File: config.mk
export PLATFORM = asap7
export DESIGN_NAME = keypad_scanner
export DESIGN_NICKNAME = d
export VERILOG_FILES = /design/src/rtl/keypad_pkg.sv /design/src/rtl/keypad_scanner_col_sync.sv /design/src/rtl/keypad_scanner.sv
export SDC_FILE = /design/constraint.sdc
export NUM_CORES = 1
export LEC_CHECK = 0
export ABC_AREA = 1
export BUFFER_PORTS_ARGS = -buffer_cell BUFx2_ASAP7_75t_R
export CORE_MARGIN = 1
export CORE_UTILIZATION = 37
export CORNER = BC
export CTS_BUF_LIST = BUFx4_ASAP7_75t_R
export CTS_CLUSTER_SIZE = 24
export DETAILED_ROUTE_END_ITERATION = 12
export GPL_TIMING_DRIVEN = 0
export PLACE_DENSITY_LB_ADDON = 0.08
export SYNTH_ARGS = -nofsm -noshare
export SYNTH_HDL_FRONTEND = slang
export SYNTH_SLANG_ARGS = --single-unit
File: constraint.sdc
# times in ps, capacitances in fF
create_clock -name clk -period 305 [get_ports clk]
set_input_delay 15.25 -clock clk [delete_from_list [all_inputs] [get_ports clk]]
set_output_delay 15.25 -clock clk [all_outputs]
set_load 1 [all_outputs]
File: src/rtl/keypad_pkg.sv
// Shared types and helpers for the 4x4 matrix keypad scanner.
// A column pattern is "valid" only when exactly one column line is pulled low.
package keypad_pkg;

    typedef enum logic [1:0] {
        SCAN     = 2'd0,
        DEBOUNCE = 2'd1,
        HELD     = 2'd2
    } state_e;

    localparam logic [3:0] ROW_IDLE = 4'b1111;

    typedef struct packed {
        logic       valid;
        logic [1:0] idx;
    } onehot_t;

    // Multi-low patterns (ghosting, two keys in one row) are reported as invalid.
    function automatic onehot_t onehot_low_idx(input logic [3:0] col);
        onehot_t r;
        r.valid = 1'b0;
        r.idx   = 2'd0;
        case (col)
            4'b1110: begin r.valid = 1'b1; r.idx = 2'd0; end
            4'b1101: begin r.valid = 1'b1; r.idx = 2'd1; end
            4'b1011: begin r.valid = 1'b1; r.idx = 2'd2; end
            4'b0111: begin r.valid = 1'b1; r.idx = 2'd3; end
            default: ;
        endcase
        return r;
    endfunction

endpackage

File: src/rtl/keypad_scanner_col_sync.sv
// Two-flop synchroniser for the asynchronous keypad column lines.
// Resets to all-high so a reset never looks like a key press.
module col_sync
    import keypad_pkg::*;
(
    input  logic       clk,
    input  logic       reset,
    input  logic [3:0] d_i,
    output logic [3:0] q_o
);

    logic [3:0] meta_q;
    logic [3:0] meta_d;
    logic [3:0] sync_q;
    logic [3:0] sync_d;

    always_comb begin
        meta_d = d_i;
        sync_d = meta_q;
    end

    always_ff @(posedge clk or negedge reset) begin
        if (!reset) begin
            meta_q <= ROW_IDLE;
            sync_q <= ROW_IDLE;
        end else begin
            meta_q <= meta_d;
            sync_q <= sync_d;
        end
    end

    assign q_o = sync_q;

endmodule

File: src/rtl/keypad_scanner.sv
// 4x4 active-low keypad scanner: row drive, debounce FSM and a 16-bit
// hex entry register that shifts in each accepted key code.
module keypad_scanner
    import keypad_pkg::*;
#(
    parameter int SCAN_DIV       = 50000,
    parameter int DEBOUNCE_SCANS = 4
) (
    input  logic        clk,
    input  logic        reset,
    input  logic [3:0]  col_i,
    input  logic        clear_i,
    output logic [3:0]  row_o,
    output logic        key_valid,
    output logic [3:0]  key_code,
    output logic [15:0] value_o,
    output state_e      dbg_state_o
);

    localparam int DW = $clog2(SCAN_DIV);
    localparam int MW = $clog2(DEBOUNCE_SCANS + 1);
    localparam logic [DW-1:0] DWELL_LAST = DW'(SCAN_DIV - 1);
    localparam logic [MW-1:0] MATCH_DONE = MW'(DEBOUNCE_SCANS);

    logic [3:0]    col_s;
    onehot_t       hit;
    logic          sample;
    logic          accept;
    logic [3:0]    new_code;
    logic [3:0]    latched_pat;

    state_e        state_q,     state_d;
    logic [1:0]    row_idx_q,   row_idx_d;
    logic [1:0]    col_idx_q,   col_idx_d;
    logic [DW-1:0] dwell_q,     dwell_d;
    logic [MW-1:0] match_q,     match_d;
    logic          key_valid_q, key_valid_d;
    logic [3:0]    key_code_q,  key_code_d;
    logic [15:0]   value_q,     value_d;
    logic [3:0]    row_q,       row_d;

    col_sync u_col_sync (
        .clk   (clk),
        .reset (reset),
        .d_i   (col_i),
        .q_o   (col_s)
    );

    assign hit         = onehot_low_idx(col_s);
    assign sample      = (dwell_q == DWELL_LAST);
    assign latched_pat = ROW_IDLE ^ (4'b0001 << col_idx_q);

    always_comb begin
        state_d     = state_q;
        row_idx_d   = row_idx_q;
        col_idx_d   = col_idx_q;
        match_d     = match_q;
        key_code_d  = key_code_q;
        value_d     = value_q;
        key_valid_d = 1'b0;
        accept      = 1'b0;
        new_code    = {row_idx_q, col_idx_q};
        dwell_d     = sample ? '0 : dwell_q + 1'b1;

        // Columns are only trusted at the end of a dwell, once the synchroniser
        // has settled on the currently driven row.
        if (sample) begin
            case (state_q)
                SCAN: begin
                    if (hit.valid) begin
                        col_idx_d = hit.idx;
                        if (DEBOUNCE_SCANS == 1) begin
                            accept = 1'b1;
                        end else begin
                            match_d = MW'(1);
                            state_d = DEBOUNCE;
                        end
                    end else begin
                        row_idx_d = row_idx_q + 1'b1;
                    end
                end
                DEBOUNCE: begin
                    if (col_s == latched_pat) begin
                        if (match_q + MW'(1) == MATCH_DONE) begin
                            accept = 1'b1;
                        end else begin
                            match_d = match_q + MW'(1);
                        end
                    end else begin
                        match_d   = '0;
                        state_d   = SCAN;
                        row_idx_d = row_idx_q + 1'b1;
                    end
                end
                HELD: begin
                    if (col_s == ROW_IDLE) begin
                        if (match_q + MW'(1) == MATCH_DONE) begin
                            match_d   = '0;
                            state_d   = SCAN;
                            row_idx_d = row_idx_q + 1'b1;
                        end else begin
                            match_d = match_q + MW'(1);
                        end
                    end else begin
                        match_d = '0;
                    end
                end
                default: begin
                    match_d = '0;
                    state_d = SCAN;
                end
            endcase
        end

        if (accept) begin
            new_code    = {row_idx_q, col_idx_d};
            key_valid_d = 1'b1;
            key_code_d  = new_code;
            value_d     = {value_q[11:0], new_code};
            match_d     = '0;
            state_d     = HELD;
        end

        if (clear_i) begin
            value_d = '0;
        end

        row_d = ROW_IDLE ^ (4'b0001 << row_idx_d);
    end

    always_ff @(posedge clk or negedge reset) begin
        if (!reset) begin
            state_q     <= SCAN;
            row_idx_q   <= 2'd0;
            col_idx_q   <= 2'd0;
            dwell_q     <= '0;
            match_q     <= '0;
            key_valid_q <= 1'b0;
            key_code_q  <= 4'd0;
            value_q     <= 16'd0;
            row_q       <= 4'b1110;
        end else begin
            state_q     <= state_d;
            row_idx_q   <= row_idx_d;
            col_idx_q   <= col_idx_d;
            dwell_q     <= dwell_d;
            match_q     <= match_d;
            key_valid_q <= key_valid_d;
            key_code_q  <= key_code_d;
            value_q     <= value_d;
            row_q       <= row_d;
        end
    end

    assign row_o       = row_q;
    assign key_valid   = key_valid_q;
    assign key_code    = key_code_q;
    assign value_o     = value_q;
    assign dbg_state_o = state_q;

endmodule

==> results of run 1 <==
sequential cells by signal, summed over array words and instances, names as in the netlist:
name / flops
col_idx_q: 2
dbg_state_o: 2
dwell_q: 16
key_code: 4
key_valid: 1
match_q: 3
row_idx_q: 2
row_o: 4
u_col_sync.meta_q: 4
u_col_sync.q_o: 4
value_o: 16
worst paths after layout:
kind	end	slack (ps)	cells past startpoint	start
max reg2reg	value_o[6]	72	9	dwell_q[9]
max in group asynchronous	u_col_sync.meta_q[0]	211	1	reset
min in group asynchronous	row_idx_q[1]	6	1	reset
min	u_col_sync.meta_q[3]	3	4	col_i[3]
max	value_o[6]	72	9	dwell_q[9]
min reg2reg	u_col_sync.q_o[1]	31	1	u_col_sync.meta_q[1]
worst register-to-register path: stages (launching register included):
cell         delay, ps
DFFASRHQNx1         47
NOR2x1              26
NAND2x1             22
INVx1               13
NAND3x1             24
NOR3x1              23
AOI21x1             21
BUFx6f              21
NAND2x1             12
OAI21x1              7
layout make-up:
type                            instances  area [um2]
Fill cell                             758        71.3
Clock buffer                           13        1.33
Clock inverter                          3       0.190
Sequential cell                        58        22.0
Multi-Input combinational cell        215        23.0
Inverter                               72        3.24
Buffer                                  9        1.08
Tap cell                               84        2.45
Tie cell                               58        2.54
Timing Repair Buffer                   46        3.35
power by group through the flow:
stage,logic (uW),registers (uW),clock network (uW)
after global placement,42.3,182,0
after floorplan,32.9,181,0
final,46.1,177,207
after detailed placement,42.5,182,0
after CTS,46.4,177,213
after global routing,49.3,177,221
cell families (layout without fill, tap and decap cells):
| group | after synthesis | in the layout | share of synthesized area [%] |
|---|---|---|---|
| other cells | 1 | 58 | 0.0887 |
| xor+xnor | 14 | 14 | 4.55 |
| buf+inv | 81 | 143 | 8.75 |
| simple gates | 139 | 139 | 27.9 |
| compound gates | 62 | 62 | 14.2 |
| flops | 58 | 58 | 44.6 |
stage by stage:
step           hold slack (ps)  setup slack (ps)  std cells  power (uW)  utilization (%)
3_5_place_dp              16.4              75.4        528         224             43.4
6_report                  2.76              72.3        558         430             45.3
3_3_place_gp              16.3              76.6        528         224             43.4
2_1_floorplan            -10.5              91.8        412         214                -
5_1_grt                  0.356              62.4        558         447             45.3
4_1_cts                  0.598              72.5        558         437             45.3
synth_stat cells, types with 7 or more instances:
| master | n | area share [%] |
|---|---|---|
| INVx1 | 69 | 6.1 |
| DFFASRHQNx1 | 58 | 45 |
| NAND2x1 | 56 | 9.9 |
| OAI21x1 | 37 | 8.7 |
| NOR2x1 | 34 | 6.0 |
| AND2x2 | 13 | 2.3 |
| AOI21x1 | 13 | 3.1 |
| AND3x1 | 8 | 1.4 |
| AO21x1 | 8 | 1.4 |
| XOR2x2 | 8 | 2.6 |
| NAND3x1 | 7 | 2.3 |
routing by layer:
layer / track usage (%) / vias to the layer above / part of all wire, %
M1: - / 1253 / -
M2: 13.1 / 1732 / 41
M3: 12.6 / 78 / 51
M4: 2.16 / 24 / 5.9
M5: 2.47 / 0 / 2.4
M6: 0 / 0 / 0
M7: 0 / - / 0
==> run_results.csv, run 1 <==
group,metric,value,unit
run_status,status,"finished clean",
synth,syn_inst,355,
clocking,clk_latency,46,ps
detailed_routing,postRouteAntennaNets,0,
floorplanning,boundaryPins,34,
setup_path,crit_buf_inv,2,
setup_path,cpPeakStageDelay,47,ps
setup_path,critPathArrivalTime,264,ps
pwr,worst_ir_drop_vdd,2.21,mV
synth,ys_seq_elements,58,
sta,fin_setup_tns,0,ps
place,dp_hpwl,618,um
flow_run,cap_violations,0,
floorplanning,fp.dieW,13.5,um
grt,grt_pass1_vias,3056,
sta,fmax,4300,MHz
setup_path,critPathLaunchType,"flip-flop",
finish,syn2layout_area_growth,19.9,%
sta,fin_crit_sh,76.3,%
pwr,clkPwrFrac,48.2,%
clocking,cts_setup_buffers,0,
setup_path,cp_max_fo,10,
synth,ys.flop_type,"DFFASRHQNx1",
sta,finalMaxSlewViolations,0,
pwr,p_leak,0.0290,uW
pwr,swShare,31.4,%
pwr,p_int,295,uW
synth,synthArstFlopShare,100,%
setup_path,crit_family,"simple AND/OR/NAND/NOR gates",
detailed_routing,wl,820,um
setup_path,required,337,ps
grt,grt.overflow.total,0,
sta,fin_crit,233,ps
floorplanning,coreArea,130,um2
pwr,combPwrFrac,10.7,%
synth,ys_warn_count,1,
grt,grt.total_usage,6.19,%
detailed_routing,via_count,3087,
floorplanning,rows,42,
synth,ys_seq_area_share,44.6,%
setup_path,crit_path_end_kind,"flip-flop",
setup_path,crit_chain,"NOR2x1, NAND2x1, INVx1, NAND3x1, NOR3x1, AOI21x1, BUFx6f, NAND2x1, OAI21x1",
detailed_routing,wl_m2,336,um
detailed_routing,viasPerCell,5.53,
grt,grt_pass1_wl,1420,um
pwr,p_switching,135,uW
detailed_routing,first_iter_violations,25,
floorplanning,floorplan.initialDensity,37.8,%
sta,setup_viol,0,
clocking,holdBufCountCts,14,
clocking,cts.sinks,58,
setup_path,critPathSlowestCell,"DFFASRHQNx1",
clocking,clkTransAtPathRegs,15,ps
finish,design_area,59.1,um2
sta,maxSlewHeadroom,33.7,%
clocking,cts_root_buffer,"BUFx4",
synth,syn_area,49.3,um2
detailed_routing,drc,0,
sta,skew,2.95,ps
detailed_routing,wl_per_cell,1.47,um
sta,hold_viol_final,0,
sta,rsz0062_at_grt,"no",
place,gp_congestion,0.546,
finish,antenna_cells,0,
clocking,clockBufferDepth,2,
sta,worstMarginPinSlew,212,ps
grt,grt_max_degree,59,
clocking,postCtsResizedCells,0,
setup_path,crit_top_cell,"NAND2x1",
finish,layout_commonest_cell,"INVx1",
setup_path,path_class,"reg -> reg",
floorplanning,die_height,13.5,um
detailed_routing,drtPass1Iterations,2,
finish,final_nets,476,
pwr,p_seq_share,41.1,%
clocking,cts_buffers,9,
floorplanning,die_area,183,um2
place,place_area,56.6,um2
finish,drive_above_1_share,23.6,%
synth,avgSynthCellArea,0.139,um2
detailed_routing,dr_wl_m4,48,um
clocking,h-tree-depth,3,
synth,ys_types,28,
min_path,hold_class,"in -> reg",
pwr,power_density,7280,mW/mm2
place,port_buffers,32,
finish,final_cell_mix,"INVx1 (69), DFFASRHQNx1 (58), TIEHIx1 (58)",
detailed_routing,routed-wl-m3,415,um
clocking,cts_tree,"built",
(Power assumes the default switching activity.)
==> run 2, diff against run 1 <==
- clock period: 305 -> 187 ps (I/O delays scaled with it)
==> run 2 against run 1 <==
The run now ends with hold timing, setup timing unresolved. Via count increased by 11%. Largest cell class unchanged. Non-clock buffer count rose by 72. Critical path depth increased by 2. Cell count increased by 13%. Combinational power rose by 130%. Sequential share of layout area shrank 5.0 points.
==> run_results.csv, run 2 (synthesis results as in run 1) <==
group,metric,value,unit
flow_run,cap_violations,0,
setup_path,crit_path_end_kind,"flip-flop",
place,gp_congestion,0.541,
floorplanning,die_area,183,um2
pwr,p_switching,234,uW
sta,setup_viol,31,
floorplanning,boundaryPins,34,
setup_path,critPathArrivalTime,244,ps
finish,design_area,68.3,um2
clocking,clkTransAtPathRegs,15,ps
clocking,cts.sinks,58,
finish,final_cell_mix,"DFFASRHQNx1 (58), TIEHIx1 (58), INVx1 (56)",
grt,grt.total_usage,6.58,%
run_status,violations,"hold timing, setup timing",
pwr,worst_ir_drop_vdd,4.00,mV
finish,syn2layout_area_growth,38.5,%
run_status,status,"finished, violations left",
clocking,h-tree-depth,3,
pwr,p_seq_share,40.4,%
floorplanning,rows,42,
finish,antenna_cells,0,
sta,fin_setup_tns,-590,ps
min_path,hold_class,"in -> async",
setup_path,critPathLaunchType,"flip-flop",
detailed_routing,viasPerCell,5.43,
setup_path,r2r_start,"u_col_sync.q_o[3]",
sta,rsz0062_at_grt,"yes",
detailed_routing,postRouteAntennaNets,0,
place,place_area,56.9,um2
floorplanning,fp.dieW,13.5,um
sta,worst_slack,-25.0,ps
setup_path,ff2ff_setup_slack,-25,ps
detailed_routing,wl_per_cell,1.46,um
grt,grt_pass1_wl,1510,um
detailed_routing,via_count,3418,
sta,hold_ws,-0.402,ps
detailed_routing,drtPass1Iterations,3,
detailed_routing,first_iter_violations,38,
grt,grt.overflow.total,0,
place,port_buffers,32,
pwr,power_density,10400,mW/mm2
pwr,p_leak,0.0412,uW
grt,grt_max_degree,59,
clocking,clk_latency,46,ps
sta,skew,2.99,ps
setup_path,cp_max_fo,7,
finish,final_nets,548,
clocking,cts_buffers,9,
clocking,cts_tree,"built",
floorplanning,floorplan.initialDensity,37.8,%
floorplanning,coreArea,130,um2
setup_path,critPathLaunch,"u_col_sync.q_o[3]",
grt,grt_pass1_vias,3383,
detailed_routing,drc,0,
sta,fmax,4720,MHz
finish,final_core_util,52.4,%
sta,hold_viol_final,1,
sta,maxSlewHeadroom,33.1,%
sta,fin_crit_sh,113,%
clocking,clockBufferDepth,2,
setup_path,path_class,"reg -> reg",
sta,worstMarginPinSlew,214,ps
clocking,cts_root_buffer,"BUFx4",
finish,drive_above_1_share,41.2,%
sta,finalMaxSlewViolations,0,
sta,fin_crit,212,ps
pwr,swShare,32.8,%
finish,fillers,751,
pwr,combPwrFrac,14.9,%
pwr,clkPwrFrac,44.7,%
floorplanning,die_height,13.5,um
place,dp_hpwl,616,um
pwr,p_int,479,uW
detailed_routing,wl,920,um
setup_path,required,219,ps
==> run 2: layer usage <==
metal	up-vias	GRT usage, %	routed length, um
M2	1911	13.5	358
M6	0	0	0
M7	-	0	0
M4	22	2.14	48
M3	88	14.0	490
M5	0	2.47	22
M1	1397	-	-
==> run 2: final cells by class <==
cell class                 count  area, um2  share of cell area [%]
tap                           84       2.45                    3.59
timing repair buffer         118       10.5                    15.4
inverter                      72       3.50                    5.12
multi-input combinational    215       24.8                    36.3
tie                           58       2.54                    3.71
buffer                         9       1.11                    1.62
sequential                    58       22.0                    32.2
clock buffer                  11       1.12                    1.64
clock inverter                 5      0.292                   0.427
==> run 2: timing repair <==
item / CTS / global route
pin swaps: 27 / 37
hold buffers: 18 / 0
setup buffers: 39 / 29
endpoints found under the hold margin: 8 / 0
cloned: 1 / 1
resized for setup: 25 / 29
endpoints found under the setup margin: 38 / 37
==> run 2: per-stage QoR <==
step           total power (uW)  setup slack (ps)  hold slack [ps]  cells
6_report                    713             -25.0           -0.402    630
4_1_cts                     702             -26.9             2.34    602
5_1_grt                     738             -31.2             2.24    630
3_5_place_dp                365             -42.0             10.5    528
2_1_floorplan               349             -23.9            -16.4    412
3_3_place_gp                365             -40.7             10.4    528
==> run 2: final timing paths <==
| check | endpoint | cells after the start |
|---|---|---|
| max in group asynchronous | u_col_sync.meta_q[0] | 1 |
| worst max-delay path | value_o[10] | 11 |
| worst min register to register | u_col_sync.q_o[3] | 1 |
| worst min-delay path | row_o[0] | 1 |
| worst max register to register | value_o[10] | 11 |
| min in group clk | value_o[0] | 4 |
==> run 2: worst max-delay path, cell delays in order, from the launching register on <==
cell         delay, ps
DFFASRHQNx1         43
BUFx6f              18
NOR2x2              13
NAND2x2             12
NAND2x2             12
INVx3                8
NAND3x2             16
INVx3                8
AOI21x1             24
BUFx6f              24
NAND2x2              7
OAI21x1              6
==> run 2: power by group through the flow <==
stage                     logic, uW  clock network (uW)  registers [uW]
after CTS                      89.7                 325             288
after global routing            111                 339             288
final                           106                 319             288
after detailed placement       69.1                   0             296
after floorplan                53.7                   0             296
after global placement         68.9                   0             296
==> run 3, diff against run 2 <==
- HOLD_SLACK_MARGIN: not set -> 5.0
==> run 3 against run 2 <==
The flow finishes with violations (setup timing). Critical path type unchanged. Fmax barely moved. Highest routed layer unchanged. Sequential share of layout area fell by 0.069 points. Critical path depth did not move. Global-route usage barely moved. Register-to-register slack barely moved. Via count fell by 0.29%. Clock power barely moved. Wire length rose by 0.11%.
==> run_results.csv, run 3 (synthesis results as in run 1) <==
group,metric,value,unit
run_status,status,"finished, violations left",
run_status,violations,"setup timing",
detailed_routing,viasPerCell,5.39,
floorplanning,floorplan.initialDensity,37.8,%
sta,worstMarginPinSlew,213,ps
place,port_buffers,32,
setup_path,ff2ff_setup_slack,-25,ps
pwr,p_seq_share,40.4,%
floorplanning,fp.dieW,13.5,um
sta,skew,3.00,ps
clocking,cts_tree,"built",
clocking,clk_latency,46,ps
grt,grt_pass1_vias,3392,
detailed_routing,drtPass1Iterations,3,
setup_path,crit_family,"simple AND/OR/NAND/NOR gates",
setup_path,r2r_cells,11,
grt,grt_max_degree,59,
setup_path,crit_buf_inv,4,
setup_path,crit_top_cell,"NAND2x2",
pwr,worst_ir_drop_vdd,4.00,mV
pwr,combPwrFrac,15.0,%
place,dp_hpwl,616,um
pwr,p_leak,0.0413,uW
detailed_routing,wl_m2,360,um
setup_path,cpPeakStageDelay,43,ps
detailed_routing,routed.top_layer,"M5",
clocking,clkTransAtPathRegs,14,ps
sta,fin_crit_sh,113,%
finish,final_nets,550,
setup_path,path_class,"reg -> reg",
setup_path,r2r_start,"u_col_sync.q_o[3]",
finish,antenna_cells,0,
detailed_routing,wl_per_cell,1.46,um
grt,grt_pass1_wl,1510,um
grt,grt.total_usage,6.58,%
finish,drive_above_1_share,41.4,%
setup_path,crit_chain,"BUFx6f, NOR2x2, NAND2x2, NAND2x2, INVx3, NAND3x2, INVx3, AOI21x1, BUFx6f, NAND2x2, OAI21x1",
detailed_routing,first_iter_violations,38,
setup_path,critPathSlowestCell,"DFFASRHQNx1",
clocking,cts_buffers,9,
detailed_routing,via_count,3408,
setup_path,worstReg2RegEnd,"value_o[10]",
setup_path,critPathLaunchType,"flip-flop",
finish,fillers,751,
sta,maxSlewHeadroom,33.5,%
detailed_routing,routed-wl-m3,490,um
min_path,holdCritStartpoint,"col_i[3]",
sta,fmax,4720,MHz
pwr,p_int,479,uW
sta,rsz0062_at_grt,"yes",
pwr,swShare,32.8,%
clocking,h-tree-depth,3,
setup_path,crit_path_end_kind,"flip-flop",
floorplanning,coreArea,130,um2
setup_path,critPathArrivalTime,244,ps
pwr,clkPwrFrac,44.7,%
min_path,hold_class,"in -> reg",
finish,final_cell_mix,"DFFASRHQNx1 (58), TIEHIx1 (58), INVx1 (56)",
floorplanning,die_height,13.5,um
clocking,cts.sinks,58,
sta,fin_setup_tns,-589,ps
flow_run,cap_violations,0,
sta,fin_crit,212,ps
detailed_routing,wl,921,um
grt,grt.overflow.total,0,
sta,hold_viol_final,0,
floorplanning,rows,42,
pwr,p_switching,234,uW
setup_path,cp_max_fo,7,
floorplanning,die_area,183,um2
detailed_routing,dr_wl_m4,47,um
sta,worst_slack,-24.9,ps
clocking,cts_root_buffer,"BUFx4",
clocking,clockBufferDepth,2,
place,gp_congestion,0.541,
sta,setup_viol,31,
min_path,worstHoldPathCells,5,
place,pre_cts_ws,-42.0,ps
detailed_routing,postRouteAntennaNets,0,
sta,finalMaxSlewViolations,0,
pwr,power_density,10400,mW/mm2
setup_path,required,219,ps
floorplanning,boundaryPins,34,
detailed_routing,drc,0,
min_path,whs_endpoint,"u_col_sync.meta_q[3]",
finish,syn2layout_area_growth,38.8,%
## run 3: cell types whose count changed in the layout (fill, tap and decap cells not counted)
| cell | previous run | this run |
|---|---|---|
| BUFx2 | 52 | 54 |
## run 3: stage by stage
step / hold slack, ps / cell area [um2] / total power (uW) / std cells / util, %
after detailed placement: 10.5 / 56.9 / 365 / 528 / 43.6
after floorplan: -16.4 / 52.1 / 349 / 412 / -
final: 9.73 / 68.5 / 713 / 632 / 52.5
after global placement: 10.4 / 56.9 / 365 / 528 / 43.6
after CTS: 5.13 / 64.6 / 703 / 603 / 49.6
after global routing: 6.53 / 68.5 / 739 / 632 / 52.5
## run 3: layer usage
metal,GRT usage (%),vias to the layer above
M1,-,1401
M2,13.5,1903
M3,14.0,82
M4,2.14,22
M5,2.47,0
M6,0,0
M7,0,-
## run 3: area by class of cell
type | instances | area (um2) | area share [%]
plain buffers | 9 | 1.11 | 1.62
clock buffers | 11 | 1.12 | 1.64
clock inverters | 5 | 0.292 | 0.426
inverters | 72 | 3.50 | 5.11
multi-input cells | 215 | 24.8 | 36.2
flip-flops and latches | 58 | 22.0 | 32.1
well taps | 84 | 2.45 | 3.58
tie cells | 58 | 2.54 | 3.71
repair buffers | 120 | 10.7 | 15.6
## run 3: how the worst max path moves through the flow
stage / depth (start not counted) / end / startpoint / slack, ps
after global routing: 11 / value_o[4] / u_col_sync.q_o[3] / -31
after CTS: 11 / value_o[4] / col_idx_q[1] / -27
final: 11 / value_o[10] / u_col_sync.q_o[3] / -25
after floorplan: 10 / value_o[11] / u_col_sync.q_o[0] / -24
after global placement: 8 / value_o[8] / u_col_sync.q_o[0] / -41
after detailed placement: 8 / value_o[4] / u_col_sync.q_o[0] / -42
## run 3: power by group through the flow
stage          combinational [uW]  clock [uW]  sequential (uW)
2_1_floorplan                53.7           0              296
3_3_place_gp                 68.9           0              296
3_5_place_dp                 69.1           0              296
4_1_cts                      90.2         325              288
5_1_grt                       112         339              288
6_report                      107         319              288
## run 3: worst min-delay path, stage by stage
cell and delay [ps]:
BUFx2 10, BUFx2 12, BUFx2 12, BUFx2 12, BUFx2 12
## run 3: timing repair
item                                    CTS  global route
cloned                                    1             1
hold buffers                             19             1
pin swaps                                27            37
endpoints found under the setup margin   38            37
setup buffers                            39            29
hold endpoints to repair                  8             4
resized for setup                        25            29
